$ cat config.mk
export PLATFORM = ihp-sg13g2
export DESIGN_NAME = conv_encoder_par
export DESIGN_NICKNAME = d
export VERILOG_FILES = /design/src/rtl/conv_pkg.sv /design/src/rtl/conv_parity.sv /design/src/rtl/conv_encoder_par.sv
export SDC_FILE = /design/constraint.sdc
export NUM_CORES = 1
export LEC_CHECK = 0
export ABC_CLOCK_PERIOD_IN_PS = 4600
export BUFFER_PORTS_ARGS = -buffer_cell sg13g2_buf_2
export CAP_MARGIN = 20
export CORE_AREA = 20 20 83 86
export DETAILED_ROUTE_END_ITERATION = 7
export DIE_AREA = 0 0 103 106
export MAX_ROUTING_LAYER = Metal4
export PLACE_DENSITY_LB_ADDON = 0.3
export SLEW_MARGIN = 10
export SYNTH_ARGS = -nofsm -noshare
export SYNTH_HDL_FRONTEND = slang
export SYNTH_HIERARCHICAL = 1
export SYNTH_SLANG_ARGS = --single-unit
$ cat constraint.sdc
create_clock -name clock -period 4.6 [get_ports clock]
set_clock_uncertainty 0.2 [all_clocks]
set_input_delay 0 -clock clock [delete_from_list [all_inputs] [get_ports clock]]
set_output_delay 0 -clock clock [all_outputs]
set_load 0.03 [all_outputs]
$ cat src/rtl/conv_pkg.sv
// Shared types and constants for the parallel-output convolutional encoder.
package conv_pkg;

    // Encoder control states
    typedef enum logic [1:0] {
        ST_IDLE  = 2'd0,
        ST_EMIT  = 2'd1,
        ST_FLUSH = 2'd2
    } conv_state_e;

    // Legal parameter ranges
    localparam int CONV_K_MIN = 2;
    localparam int CONV_K_MAX = 9;
    localparam int CONV_N_MIN = 2;
    localparam int CONV_N_MAX = 4;

    // Default code: K=3, rate 1/2, G[1]=3'b011, G[0]=3'b111
    localparam int CONV_DEFAULT_K = 3;
    localparam int CONV_DEFAULT_N = 2;
    localparam logic [5:0] CONV_DEFAULT_G = {3'b011, 3'b111};

    // Width of a counter that must hold values 0..count-1 (never zero width)
    function automatic int conv_cntr_width(input int count);
        return (count > 1) ? $clog2(count) : 1;
    endfunction

endpackage

$ cat src/rtl/conv_parity.sv
// One generator tap: XOR reduction of the shift register masked by the generator.
module conv_parity #(
    parameter int K = 3
) (
    input  logic [K-1:0] data,
    input  logic [K-1:0] mask,
    output logic         parity
);

    assign parity = ^(data & mask);

endmodule

$ cat src/rtl/conv_encoder_par.sv
// Convolutional encoder: one input bit in, N coded symbols out serially,
// with an optional K-1 zero-bit tail flush terminating each block.
module conv_encoder_par
    import conv_pkg::*;
#(
    parameter int             K = CONV_DEFAULT_K,
    parameter int             N = CONV_DEFAULT_N,
    parameter logic [N*K-1:0] G = CONV_DEFAULT_G
) (
    input  logic clock,
    input  logic reset,
    input  logic in_valid,
    output logic in_ready,
    input  logic in_bit,
    input  logic in_last,
    output logic out_valid,
    input  logic out_ready,
    output logic out_bit,
    output logic out_last,
    output logic busy
);

    localparam int PW = conv_cntr_width(N);
    localparam int TW = conv_cntr_width(K - 1);
    localparam logic [PW-1:0] PHASE_LAST = PW'(N - 1);
    localparam logic [TW-1:0] TAIL_LAST  = TW'(K - 2);

    // Reject illegal code shapes at elaboration
    generate
        if (K < CONV_K_MIN || K > CONV_K_MAX) begin : g_bad_k
            $error("conv_encoder_par: K=%0d outside legal range 2..9", K);
        end
        if (N < CONV_N_MIN || N > CONV_N_MAX) begin : g_bad_n
            $error("conv_encoder_par: N=%0d outside legal range 2..4", N);
        end
    endgenerate

    conv_state_e   state_q, state_d;
    logic [K-1:0]  sr_q, sr_d;
    logic [N-1:0]  sym_q, sym_d;
    logic [PW-1:0] phase_q, phase_d;
    logic [TW-1:0] tail_q, tail_d;
    logic          last_q, last_d;
    logic          out_valid_q, out_valid_d;
    logic          out_bit_q, out_bit_d;
    logic          out_last_q, out_last_d;

    logic          in_ready_c;
    logic          accept;
    logic          out_fire;
    logic          shift_bit;
    logic [K-1:0]  sr_shift;
    logic [N-1:0]  par;

    // Input readiness: always in IDLE, on the final symbol of a group in
    // EMIT when the sink takes it and no flush is pending, never in FLUSH
    always_comb begin
        in_ready_c = 1'b0;
        case (state_q)
            ST_IDLE:  in_ready_c = 1'b1;
            ST_EMIT:  in_ready_c = (phase_q == PHASE_LAST) && out_ready && !last_q;
            default:  in_ready_c = 1'b0;
        endcase
    end

    // Reset low forces in_ready low even though the state already reads IDLE
    assign in_ready = in_ready_c & reset;
    assign accept   = in_valid & in_ready;
    assign out_fire = out_valid_q & out_ready;

    // The candidate shifted register: the input bit on accept, zero for tail bits
    assign shift_bit = accept & in_bit;
    assign sr_shift  = {sr_q[K-2:0], shift_bit};

    generate
        for (genvar gi = 0; gi < N; gi++) begin : g_par
            conv_parity #(
                .K(K)
            ) u_parity (
                .data  (sr_shift),
                .mask  (G[gi*K +: K]),
                .parity(par[gi])
            );
        end
    endgenerate

    // Next-state logic for control, shift register, symbols and outputs
    always_comb begin
        state_d = state_q;
        sr_d    = sr_q;
        sym_d   = sym_q;
        phase_d = phase_q;
        tail_d  = tail_q;
        last_d  = last_q;

        case (state_q)
            ST_IDLE: begin
                if (accept) begin
                    state_d = ST_EMIT;
                    sr_d    = sr_shift;
                    sym_d   = par;
                    phase_d = '0;
                    last_d  = in_last;
                end
            end

            ST_EMIT: begin
                if (out_fire) begin
                    if (phase_q != PHASE_LAST) begin
                        phase_d = phase_q + PW'(1);
                    end else if (accept) begin
                        // Back-to-back refill: next group starts without a bubble
                        sr_d    = sr_shift;
                        sym_d   = par;
                        phase_d = '0;
                        last_d  = in_last;
                    end else if (last_q) begin
                        // Block ended: shift in the first zero tail bit
                        state_d = ST_FLUSH;
                        sr_d    = sr_shift;
                        sym_d   = par;
                        phase_d = '0;
                        tail_d  = '0;
                        last_d  = 1'b0;
                    end else begin
                        state_d = ST_IDLE;
                        phase_d = '0;
                    end
                end
            end

            ST_FLUSH: begin
                if (out_fire) begin
                    if (phase_q != PHASE_LAST) begin
                        phase_d = phase_q + PW'(1);
                    end else if (tail_q == TAIL_LAST) begin
                        state_d = ST_IDLE;
                        phase_d = '0;
                    end else begin
                        sr_d    = sr_shift;
                        sym_d   = par;
                        phase_d = '0;
                        tail_d  = tail_q + TW'(1);
                    end
                end
            end

            default: begin
                state_d = ST_IDLE;
            end
        endcase

        // Outputs are registered so they stay put while the sink stalls
        out_valid_d = (state_d != ST_IDLE);
        out_bit_d   = out_valid_d ? sym_d[phase_d] : 1'b0;
        out_last_d  = (state_d == ST_FLUSH) && (tail_d == TAIL_LAST) &&
                      (phase_d == PHASE_LAST);
    end

    // State registers; reset abandons any pending symbols and clears history
    always_ff @(posedge clock or negedge reset) begin
        if (!reset) begin
            state_q     <= ST_IDLE;
            sr_q        <= '0;
            sym_q       <= '0;
            phase_q     <= '0;
            tail_q      <= '0;
            last_q      <= 1'b0;
            out_valid_q <= 1'b0;
            out_bit_q   <= 1'b0;
            out_last_q  <= 1'b0;
        end else begin
            state_q     <= state_d;
            sr_q        <= sr_d;
            sym_q       <= sym_d;
            phase_q     <= phase_d;
            tail_q      <= tail_d;
            last_q      <= last_d;
            out_valid_q <= out_valid_d;
            out_bit_q   <= out_bit_d;
            out_last_q  <= out_last_d;
        end
    end

    assign out_valid = out_valid_q;
    assign out_bit   = out_bit_q;
    assign out_last  = out_last_q;
    assign busy      = (state_q != ST_IDLE);

endmodule

---- Word level (Yosys, flattened, before mapping) ----
Index checks and enable logic that the tools add are counted.
word-level totals
  bits in registers ....................... 12
  bits in latches ......................... 0
  bits in writable memories ............... 0
  memory bits (read-only) ................. 0
  bits of input ports ..................... 6
  output and inout port bits .............. 5
  logic and storage cells ................. 89
  memories kept ........................... 0
cells by class
  $add $sub $neg .......................... 2
  multipliers ............................. 0
  divide/modulo/power cells ............... 0
  order comparisons ....................... 1
  equality and inequality tests ........... 10
  shifts and indexed selects .............. 0
  muxes and demuxes ....................... 48
  bitwise operators ....................... 4
  reductions and logical operators ........ 15
operators by type and width
  cell                 count
  $mux 2               24
  $pmux 2 s3           3
  $mux 1               17
  $ne 2x2->1 const B   6
  $pmux 1 s2           4
  $reduce_and 8->1     1
  $reduce_bool 2->1    3
  $reduce_xor 3->1     2
  $and 1x1->1          4
  $eq 2x2->1 const B   2
  $logic_and 1x1->1    4
  $reduce_and 4->1     1
  $ne 3x3->1 const B   1
  $reduce_bool 3->1    1
  $add 1x1->1 const B  2
  $eq 2x1->1 const B   1
  $logic_not 2->1      1
  $lt 1x2->1 const B   1
  $reduce_or 2->1      1
  $logic_not 1->1      1

---- Depth between registers and ports, before layout ----
Gate-level depths: netlist of the first run.
  word-level depth ........................ 15
  depth in mapped cells ................... 10
  gate-level depth less buffers ........... 9

---- Modules after synthesis ----
The synthesis of the first run kept the hierarchy.
by module, submodules not included
  module            instances  cells each  area each (um^2)  seq. area each (um^2)
  conv_encoder_par  1          70          1204.7            587.9
  conv_parity       2          5           58.1              0.0

---- Least setup slack after synthesis of the first run ----
Ideal clock, no wire load.
  path kind ............................... reg2reg
  from .................................... register state_q[1]
  to ...................................... register out_bit_q (netlist: out_bit)
  library setup time ...................... 0.124 ns
  data arrival time ....................... 1.140 ns
  required time ........................... 4.276 ns
  setup slack ............................. 3.137 ns
  cell stages (with the launch flop) ...... 11
  path buffers ............................ 1
  period minus slack after synthesis ...... 1.463 ns
  path through ............................ dfrbpq_1 buf_8 nand3b_1 a21oi_2 and2_1 nand2_2 xor2_1 xnor2_1 and2_1 a22oi_1 a21oi_1
between the ends
  word-level cells in the longest chain between the ends .. 14
  elaborated cells between the ends (all ways) .. 33
  classes of those cells .................. eq/ne: 2; mux: 23; bitwise: 3; reduce/logical: 5
ends and longest elaborated chain
  what                                                  line                     source
  start: declaration                                    conv_encoder_par.sv:38   conv_state_e state_q, state_d;
  start signal: assignment                              conv_encoder_par.sv:173  state_q <= state_d;
  $eq 2x1->1 / $logic_not 2->1 (equally long branches)  conv_encoder_par.sv:59   case (state_q)
  $pmux 1 s2 *                                          conv_encoder_par.sv:59
  $and 1x1->1 *                                         conv_encoder_par.sv:67   assign in_ready = in_ready_c & reset;
  $and 1x1->1 *                                         conv_encoder_par.sv:68   assign accept = in_valid & in_ready;
  $and 1x1->1 *                                         conv_encoder_par.sv:72   assign shift_bit = accept & in_bit;
  net shift_bit                                         conv_encoder_par.sv:51   logic shift_bit;
  $reduce_xor 3->1 *                                    conv_parity.sv:10        assign parity = ^(data & mask);
  net par[0]                                            conv_encoder_par.sv:53   logic [N-1:0] par;
  $mux 2                                                conv_encoder_par.sv:117  end else if (last_q) begin
  $mux 2                                                conv_encoder_par.sv:111  end else if (accept) begin
  $mux 2                                                conv_encoder_par.sv:109  if (phase_q != PHASE_LAST) begin
  $mux 2                                                conv_encoder_par.sv:108  if (out_fire) begin
  $pmux 2 s3 *                                          conv_encoder_par.sv:96   case (state_q)
  $mux 1 (implied by the code) * (2 in series)          conv_encoder_par.sv:155  out_bit_d = out_valid_d ? sym_d[phase_d] : 1'b0;
  $mux 1 *                                              conv_encoder_par.sv:155
  net out_bit_d                                         conv_encoder_par.sv:45   logic out_bit_q, out_bit_d;
  end signal: assignment                                conv_encoder_par.sv:180  out_bit_q <= out_bit_d;
  end: declaration                                      conv_encoder_par.sv:45
The timed path passes the listed nets; every way through them passes the cells marked *. The select of a mux whose other input is x is not followed.
A chain may end at the register's enable or synchronous reset.

---- Worst setup path in the final report of the first run ----
  from .................................... input reset
  to ...................................... register out_bit_q (netlist: out_bit)
between the ends
  word-level cells in the longest chain between the ends .. 12
  elaborated cells between the ends (all ways) .. 25
  classes of those cells .................. mux: 19; bitwise: 3; reduce/logical: 3
ends and longest elaborated chain
  what                                          line                     source
  start: declaration                            conv_encoder_par.sv:11   input logic reset,
  $and 1x1->1 *                                 conv_encoder_par.sv:67
  $and 1x1->1 *                                 conv_encoder_par.sv:68
  $and 1x1->1 *                                 conv_encoder_par.sv:72
  net shift_bit                                 conv_encoder_par.sv:51
  $reduce_xor 3->1 *                            conv_parity.sv:10
  net par[0]                                    conv_encoder_par.sv:53
  $mux 2                                        conv_encoder_par.sv:117
  $mux 2                                        conv_encoder_par.sv:111
  $mux 2                                        conv_encoder_par.sv:109
  $mux 2                                        conv_encoder_par.sv:108
  $pmux 2 s3 *                                  conv_encoder_par.sv:96
  $mux 1 (implied by the code) * (2 in series)  conv_encoder_par.sv:155
  $mux 1 *                                      conv_encoder_par.sv:155
  net out_bit_d                                 conv_encoder_par.sv:45
Marks and branches as above.

==> impl.org, run 1 <==
** Setup path
- The number of cells on the worst reg-to-reg path is 9.
- Reg-to-reg setup timing slack :: 2990 ps
- The critical path is of the primary input to register type.
- R2r endpoint :: out_bit
- Startpoint type of the worst setup path :: primary input
- Critical path peak fanout :: 7
- Nature of the critical path endpoint :: register
- The startpoint identified for the worst register-to-register timing path is phase_q.
- At the worst endpoint, the required time is 4440 ps.
- For the worst setup path, the data arrival time is 1510 ps.

** Route
- Initial drt markers :: 65
- After detailed routing, the Metal3 layer carries 933 um of wire.
- Summed over all nets, wire length on Metal4 after detailed routing comes to 67 um.
- The first TritonRoute pass finished after 4 iterations.
- Average wire length per cell after detail routing :: 21.4 um
- Via/cell ratio :: 5.52
- After detailed routing, the wire length on Metal2 is 1.21 mm.
- Final routed DRC violation total :: 0
- Once detail routing completed, the nets flagged for antenna violations numbered 0.
- Across all layers, the routed design uses 569 vias.
- The routed design has 2.21 mm of wire.

** Timing
- Highest Clock Rate :: 599 MHz
- In the finished design, the share of the clock period the worst path needs comes to 0.363.
- Setup repair after global routing missed its margin :: no
- The total count of hold-check failures in the final report came to 0.
- After layout, the minimum clock period comes to 1670 ps.
- Summed over all failing endpoints, the final setup total negative slack is 0 ps.
- Pins over their fanout limit :: 0
- After layout, the worst setup slack is 2930 ps.
- Setup violations remaining at the end of the flow were counted as 0.
- Max-slew violation count :: 0
- Measured against its own limit, the worst slew margin works out to 0.892.
- Worst Max-Slew Pin Slew :: 270 ps

** Placement
- After detailed placement, the design holds a cell count of 95.
- Final estimated routing congestion in global placement :: 0.567
- Buffers placed on the I/O ports in this run total 10.
- Place WS :: 3050 ps
- Detailed-placement wirelength estimate :: 1.69 mm

** Synthesis
- Synthesis handed over a netlist of 80 instances.
- FF+latch count, synth :: 12
- By area the synthesized netlist is led by sg13g2_dfrbpq_1, sg13g2_mux2_1, sg13g2_nand2_2.
- During synthesis, Yosys emitted a total of 5 warnings.
- Counting distinct cell types in the post-synthesis netlist gives 29.
- For this run, the register share of the synthesized area comes to 0.445.
- Area share of the largest cell type after synthesis :: 0.445
- Mean area per synthesized cell :: 16.5 um^2
- In this run the cell area of the synthesized design comes to 0.00132 mm^2.
- The synthesized design spends more area on one cell type than any other, namely sg13g2_dfrbpq_1.

** Finish
- Number of antenna repair diodes :: 0
- Signed area change from the synthesized netlist to the final layout :: 16.5%
- Share of post-route cells with drive strength above 1 :: 0.204
- The final layout contains 111 nets.
- Once layout is complete, the utilization of the core stands at 0.408.
- Number of standard cells in the layout, taps in and fillers out :: 103

** Global routing
- The first global-routing pass estimated 3.61 mm of wire.
- In the global route stage, overall resource usage came out at 0.0440.
- Number of global-route vias before repair :: 592
- Antenna violations before repair :: 0
- Maximum number of pins on one net before global-route repair :: 9
- Total congestion overflow after global routing :: 0

** CTS
- CTS built an H-tree with a depth of 1.
- The number of clock buffers added by TritonCTS is 3.
- Counting every sink on the clock net gives 12.
- Clock-pin slew on the worst setup and hold paths :: 70 ps
- Resized cells post-CTS :: 0
- CTS placed an instance of sg13g2_buf_2 at the clock tree root.
- Clk buf depth :: 2
- Buffers added to address setup during post-CTS repair amount to 0.
- Clock latency on the worst-skew pair :: 170 ps
- TritonCTS built the clock tree.
- After clock tree synthesis, the flow added hold-fix buffers numbering 5.

** Die
- In this run the core area contains 16 standard-cell rows.
- The die is 103 um wide.
- The floorplan step defined a die boundary enclosing 0.0109 mm^2.
- For this configuration, the core starts out at a cell density of 0.350.
- 11 I/O pins were placed.
- Number of tap cells inserted :: 0
- Die extent in y :: 106 um
- After floorplanning, the core was sized to cover 0.00377 mm^2.

** Pwr
- Areal power density over the cells :: 242 mW/mm^2
- LEAKAGE :: 149 nW
- The worst-case IR drop observed on VDD is 2.00 mV.

** Worst hold path
- The startpoint identified for the worst hold timing path is sym_q[0].
- The min-delay analysis places its worst path in the category register to register.
- Worst Hold Path Cells :: 1
- The worst hold path terminates at sym_q[0].

** Outcome
- The run finished with clean final reports.

** Run
- Max-capacitance violation count :: 0
==> registers in the layout, indices dropped and copies added (netlist names) <==
name and cells:
out_last 1, sr_q 2, sym_q 2, tail_q 1, last_q 1, state_q 2, out_valid 1, phase_q 1
out_bit 1
==> power breakdown <==
group          internal, W  switching (W)   total, W
combinational    0.0000591      0.0000685   0.000128
sequential        0.000190      0.0000212   0.000212
clock            0.0000131      0.0000202  0.0000334
==> critical path, stage by stage <==
cell and delay, ps:
sg13g2_dlygate4sd3_1 340, sg13g2_buf_2 130, sg13g2_nand3b_1 150, sg13g2_a21oi_2 180
sg13g2_and2_1 170, sg13g2_nand2_2 60, sg13g2_xor2_1 110, sg13g2_xnor2_1 100
sg13g2_and2_1 110, sg13g2_a22oi_1 70, sg13g2_a21oi_1 80
==> cell usage after synthesis <==
cell type        number
sg13g2_a21o_1         1
sg13g2_nor3_2         1
sg13g2_nor3_1         2
sg13g2_nand2b_1       5
sg13g2_a21oi_1        4
sg13g2_o21ai_1        4
sg13g2_a221oi_1       1
sg13g2_or3_1          1
sg13g2_mux2_1         5
sg13g2_a21oi_2        1
sg13g2_buf_2          1
sg13g2_nand2_1        5
sg13g2_buf_8          1
sg13g2_nand2_2        5
sg13g2_a22oi_1        2
sg13g2_nand3b_1       4
sg13g2_or2_1          2
sg13g2_and3_2         1
sg13g2_xor2_1         2
sg13g2_dfrbpq_1      12
sg13g2_xnor2_1        3
sg13g2_nand4_1        1
sg13g2_nand3_1        3
sg13g2_and2_1         3
sg13g2_tielo          1
sg13g2_inv_1          5
sg13g2_tiehi          1
sg13g2_nor2_1         2
sg13g2_or4_1          1
==> cell families after synthesis <==
kind of cell           Yosys count  synth area share
AO/OA/AOI/OAI                   13             0.103
buffers and inverters            7            0.0453
XOR/XNOR                         5            0.0549
flip-flops                      12             0.445
AND/OR/NAND/NOR                 36             0.272
multiplexers                     5            0.0687
other                            2            0.0110
==> how the worst max path moves through the flow <==
stage	start	end	cells past startpoint
final	reset	out_bit	11
after global routing	reset	out_bit	11
after CTS	reset	out_bit	11
after detailed placement	last_q	out_bit	9
after global placement	state_q[1]	out_bit	9
after floorplan	state_q[1]	out_bit	10
==> per-stage QoR <==
stage	instance area, um^2	hold WS [ps]	power [W]
finish	1540	130	0.000373
global route	1540	150	0.000396
CTS	1540	138	0.000377
detailed placement	1430	51.2	0.000340
global placement	1430	45.0	0.000339
floorplan	1350	-103	0.000308
==> final cells by class <==
type,instances,area (um^2)
tie cells,6,43.5
multi-input cells,59,659
clock buffers,3,27.2
flip-flops and latches,12,588
inverters,5,27.2
fillers,232,2240
repair buffers,18,194
==> cells in the final DEF (no fill, tap or decap) <==
cell                   n
sg13g2_inv_1           5
sg13g2_a21o_1          1
sg13g2_a21oi_2         1
sg13g2_or2_1           2
sg13g2_nor2_1          2
sg13g2_nor3_2          1
sg13g2_buf_2          13
sg13g2_o21ai_1         4
sg13g2_a22oi_1         2
sg13g2_a21oi_1         4
sg13g2_nand2_2         5
sg13g2_xor2_1          2
sg13g2_nand4_1         1
sg13g2_nand3_1         3
sg13g2_dlygate4sd3_1   5
sg13g2_tiehi           5
sg13g2_mux2_1          5
sg13g2_nand2b_1        5
sg13g2_dfrbpq_1       12
sg13g2_or4_1           1
sg13g2_nand2_1         5
sg13g2_tielo           1
sg13g2_and3_2          1
sg13g2_nor3_1          2
sg13g2_and2_1          3
sg13g2_nand3b_1        4
sg13g2_buf_1           3
sg13g2_a221oi_1        1
sg13g2_xnor2_1         3
sg13g2_or3_1           1
==> layer usage <==
layer / part of all wire / track usage
Metal2: 0.55 / 0.0823
Metal3: 0.42 / 0.0481
Metal4: 0.030 / 0
Metal5: 0 / -
No activity file was read; power rests on OpenSTA's default activity.
==> run 2: changes to the inputs <==
Settings changed: ABC_CLOCK_PERIOD_IN_PS 4600 to 1500.
Clock period 4.6 ns to 1.5 ns, I/O delays scaled along.
==> run 2 against run 1 <==
Effect of this change:
- critical endpoint unchanged
- critical path depth did not move
- total power rose to 3.1 times the previous value
- hold slack got worse by 87 ps
- combinational power rose to 3.3 times the previous value
==> impl.org, run 2 (synthesis results as in run 1) <==
** Outcome
- Status :: finished, final reports clean

** Die
- In this run the standard cell core region covers 0.00377 mm^2.
- The die covers 0.0109 mm^2.
- Number of tap cells inserted :: 0
- From bottom edge to top edge, the die measures 106 um.
- The die is 103 um wide.
- The initialized floorplan defines 16 standard-cell rows.
- The initial utilization of the core area, before any placement, comes to 0.350.
- During I/O placement, the number of pins put on the boundary was 11.

** Route
- Drt first pass iters :: 4
- Via/cell ratio :: 5.56
- Final routed DRC violation total :: 0
- For this block, the routed nets add up to 2.27 mm of wire.
- Across all layers, the routed design uses 623 vias.
- Average wire length per cell after detail routing :: 20.3 um
- After the first detailed-routing iteration, the DRC count stood at 38.
- Residual antenna-violating net count after detailed routing :: 0

** Timing
- Sum of negative setup slack :: 0 ps
- Setup violations remaining at the end of the flow were counted as 0.
- Based on the critical path, the design can be clocked at up to 702 MHz.
- Max-slew violation count :: 0
- The total count of hold-check failures in the final report came to 0.
- Setup repair after global routing could not meet its margin everywhere.
- Slew margin rel. :: 0.885
- Period minus WS final :: 1420 ps
- Tcrit/Tclk final :: 0.950
- For the pin with the worst max-slew slack, the measured transition is 289 ps.
- The max-fanout violation count came to 0.

** Global routing
- Total congestion overflow after global routing :: 0
- Total GRT Usage :: 0.0479
- The via count of the first global-routing pass was 670.
- Wire length of the first global-routing pass :: 4.01 mm
- The number of antenna violations at the first check in global routing came to 0.
- Entering global routing, the biggest net connects 9 pins.

** Setup path
- Data required, critical path :: 1340 ps
- Nature of the critical path endpoint :: register
- The endpoint identified for the worst register-to-register timing path is out_bit.
- Of all nets on the critical path, the largest fanout is 2.
- The worst setup path is of the primary input to register kind.
- Startpoint type of the worst setup path :: primary input
- Data on the critical path arrives at its endpoint at 1270 ps.
- The number of cells on the worst reg-to-reg path is 9.
- The startpoint identified for the worst register-to-register timing path is state_q[1].
- Reg-to-reg setup timing slack :: 90 ps

** Finish
- Signed area change from the synthesized netlist to the final layout :: 21.7%
- Leaving out fill and tap cells, the most frequent cells in the layout are sg13g2_buf_2, sg13g2_dfrbpq_1, sg13g2_buf_1.
- At the end of the flow, the number of nets in the layout was 120.
- The largest registers in the layout are sr_q x2, state_q x2, sym_q x2.
- In the final layout, the multi-input gates occupy 659 um^2.
- Number of fill cells in the layout :: 248
- Share of post-route cells with drive strength above 1 :: 0.205
- The library cell used most frequently in the layout, excluding fill and tap cells, is sg13g2_buf_2.
- The number of antenna diodes in the final layout is 0.
- Footprint of the flip-flops and latches :: 590 um^2
- Final standard cell utilization of the core :: 0.426

** CTS
- Clock root buffer :: sg13g2_buf_2
- The number of clock buffers added by TritonCTS is 3.
- CTS tree :: done
- No sink is reached through more buffers than the 2 on the longest clock path.
- Number of H-tree levels :: 1
- Sinks on Clock Net :: 12
- After clock tree synthesis, the clock-pin slew on the worst setup and hold paths is 60 ps.
- Clock latency on the worst-skew pair :: 170 ps

** Worst hold path
- The worst hold path was traced through 4 stages.
- End point of the worst hold path :: phase_q
- The min-delay analysis places its worst path in the category primary input to register.
- The startpoint identified for the worst hold timing path is in_valid.

** Run
- The tool flagged a number of max-cap violations equal to 0.

** Placement
- Port-buffer cells :: 10
- Detailed-placement wirelength estimate :: 1.73 mm
- Final estimated routing congestion in global placement :: 0.571

** Pwr
- The worst-case IR drop observed on VDD is 11.3 mV.
- In this run the power density over the cells is 727 mW/mm^2.
- For this design the static power due to leakage is 140 nW.
==> run 2: area by class of cell <==
type / count / area share
Multi-Input combinational cell: 59 / 0.410
Sequential cell: 12 / 0.367
Timing Repair Buffer: 27 / 0.163
Tie cell: 6 / 0.0271
Clock buffer: 3 / 0.0169
Inverter: 5 / 0.0169
==> run 2: layer usage <==
layer | track usage | vias to the layer above | wire length (um)
Metal1 | - | 340 | -
Metal2 | 0.0897 | 272 | 1230
Metal3 | 0.0523 | 11 | 990
Metal4 | 0 | 0 | 49
Metal5 | - | - | 0
==> run 2: worst max-delay path, stage by stage <==
cell and delay (ps):
sg13g2_dlygate4sd3_1 340, sg13g2_buf_2 70, sg13g2_nand3b_1 120, sg13g2_a21oi_2 90, sg13g2_and2_1 110, sg13g2_nand2_2 50
sg13g2_xor2_1 100, sg13g2_xnor2_1 110, sg13g2_and2_1 110, sg13g2_a22oi_1 70, sg13g2_a21oi_1 70
==> run 2: stage by stage <==
stage | hold WS [ps] | total power (W) | worst slack (ps) | area (um^2) | cells
floorplan | -103 | 0.000944 | 36.6 | 1350 | 84
global placement | 56.8 | 0.00105 | 47.9 | 1470 | 100
detailed placement | 53.1 | 0.00105 | 68.5 | 1470 | 100
CTS | 18.1 | 0.00116 | 22.9 | 1580 | 108
global route | 74.7 | 0.00125 | -28.7 | 1610 | 112
finish | 43.2 | 0.00117 | 75.4 | 1610 | 112
==> run 2: power by group <==
group          total [W]  internal, W  switching (W)
sequential      0.000648     0.000586      0.0000623
clock          0.0000989    0.0000399      0.0000588
combinational   0.000422     0.000199       0.000222
==> run 2: worst max-delay path by stage <==
| stage | from | end | slack (ps) | cells after the start |
|---|---|---|---|---|
| floorplan | state_q[1] | out_bit | 40 | 10 |
| global placement | last_q | out_bit | 50 | 9 |
| detailed placement | last_q | out_bit | 70 | 9 |
| CTS | last_q | out_bit | 20 | 9 |
| global route | last_q | out_bit | -30 | 9 |
| finish | reset | out_bit | 80 | 11 |
==> run 2: repair_timing <==
item / CTS / global route
endpoints found under the setup margin: 0 / 1
hold buffers: 5 / 0
setup buffers: 0 / 4
hold endpoints to repair: 10 / 0
resized for setup: 0 / 1
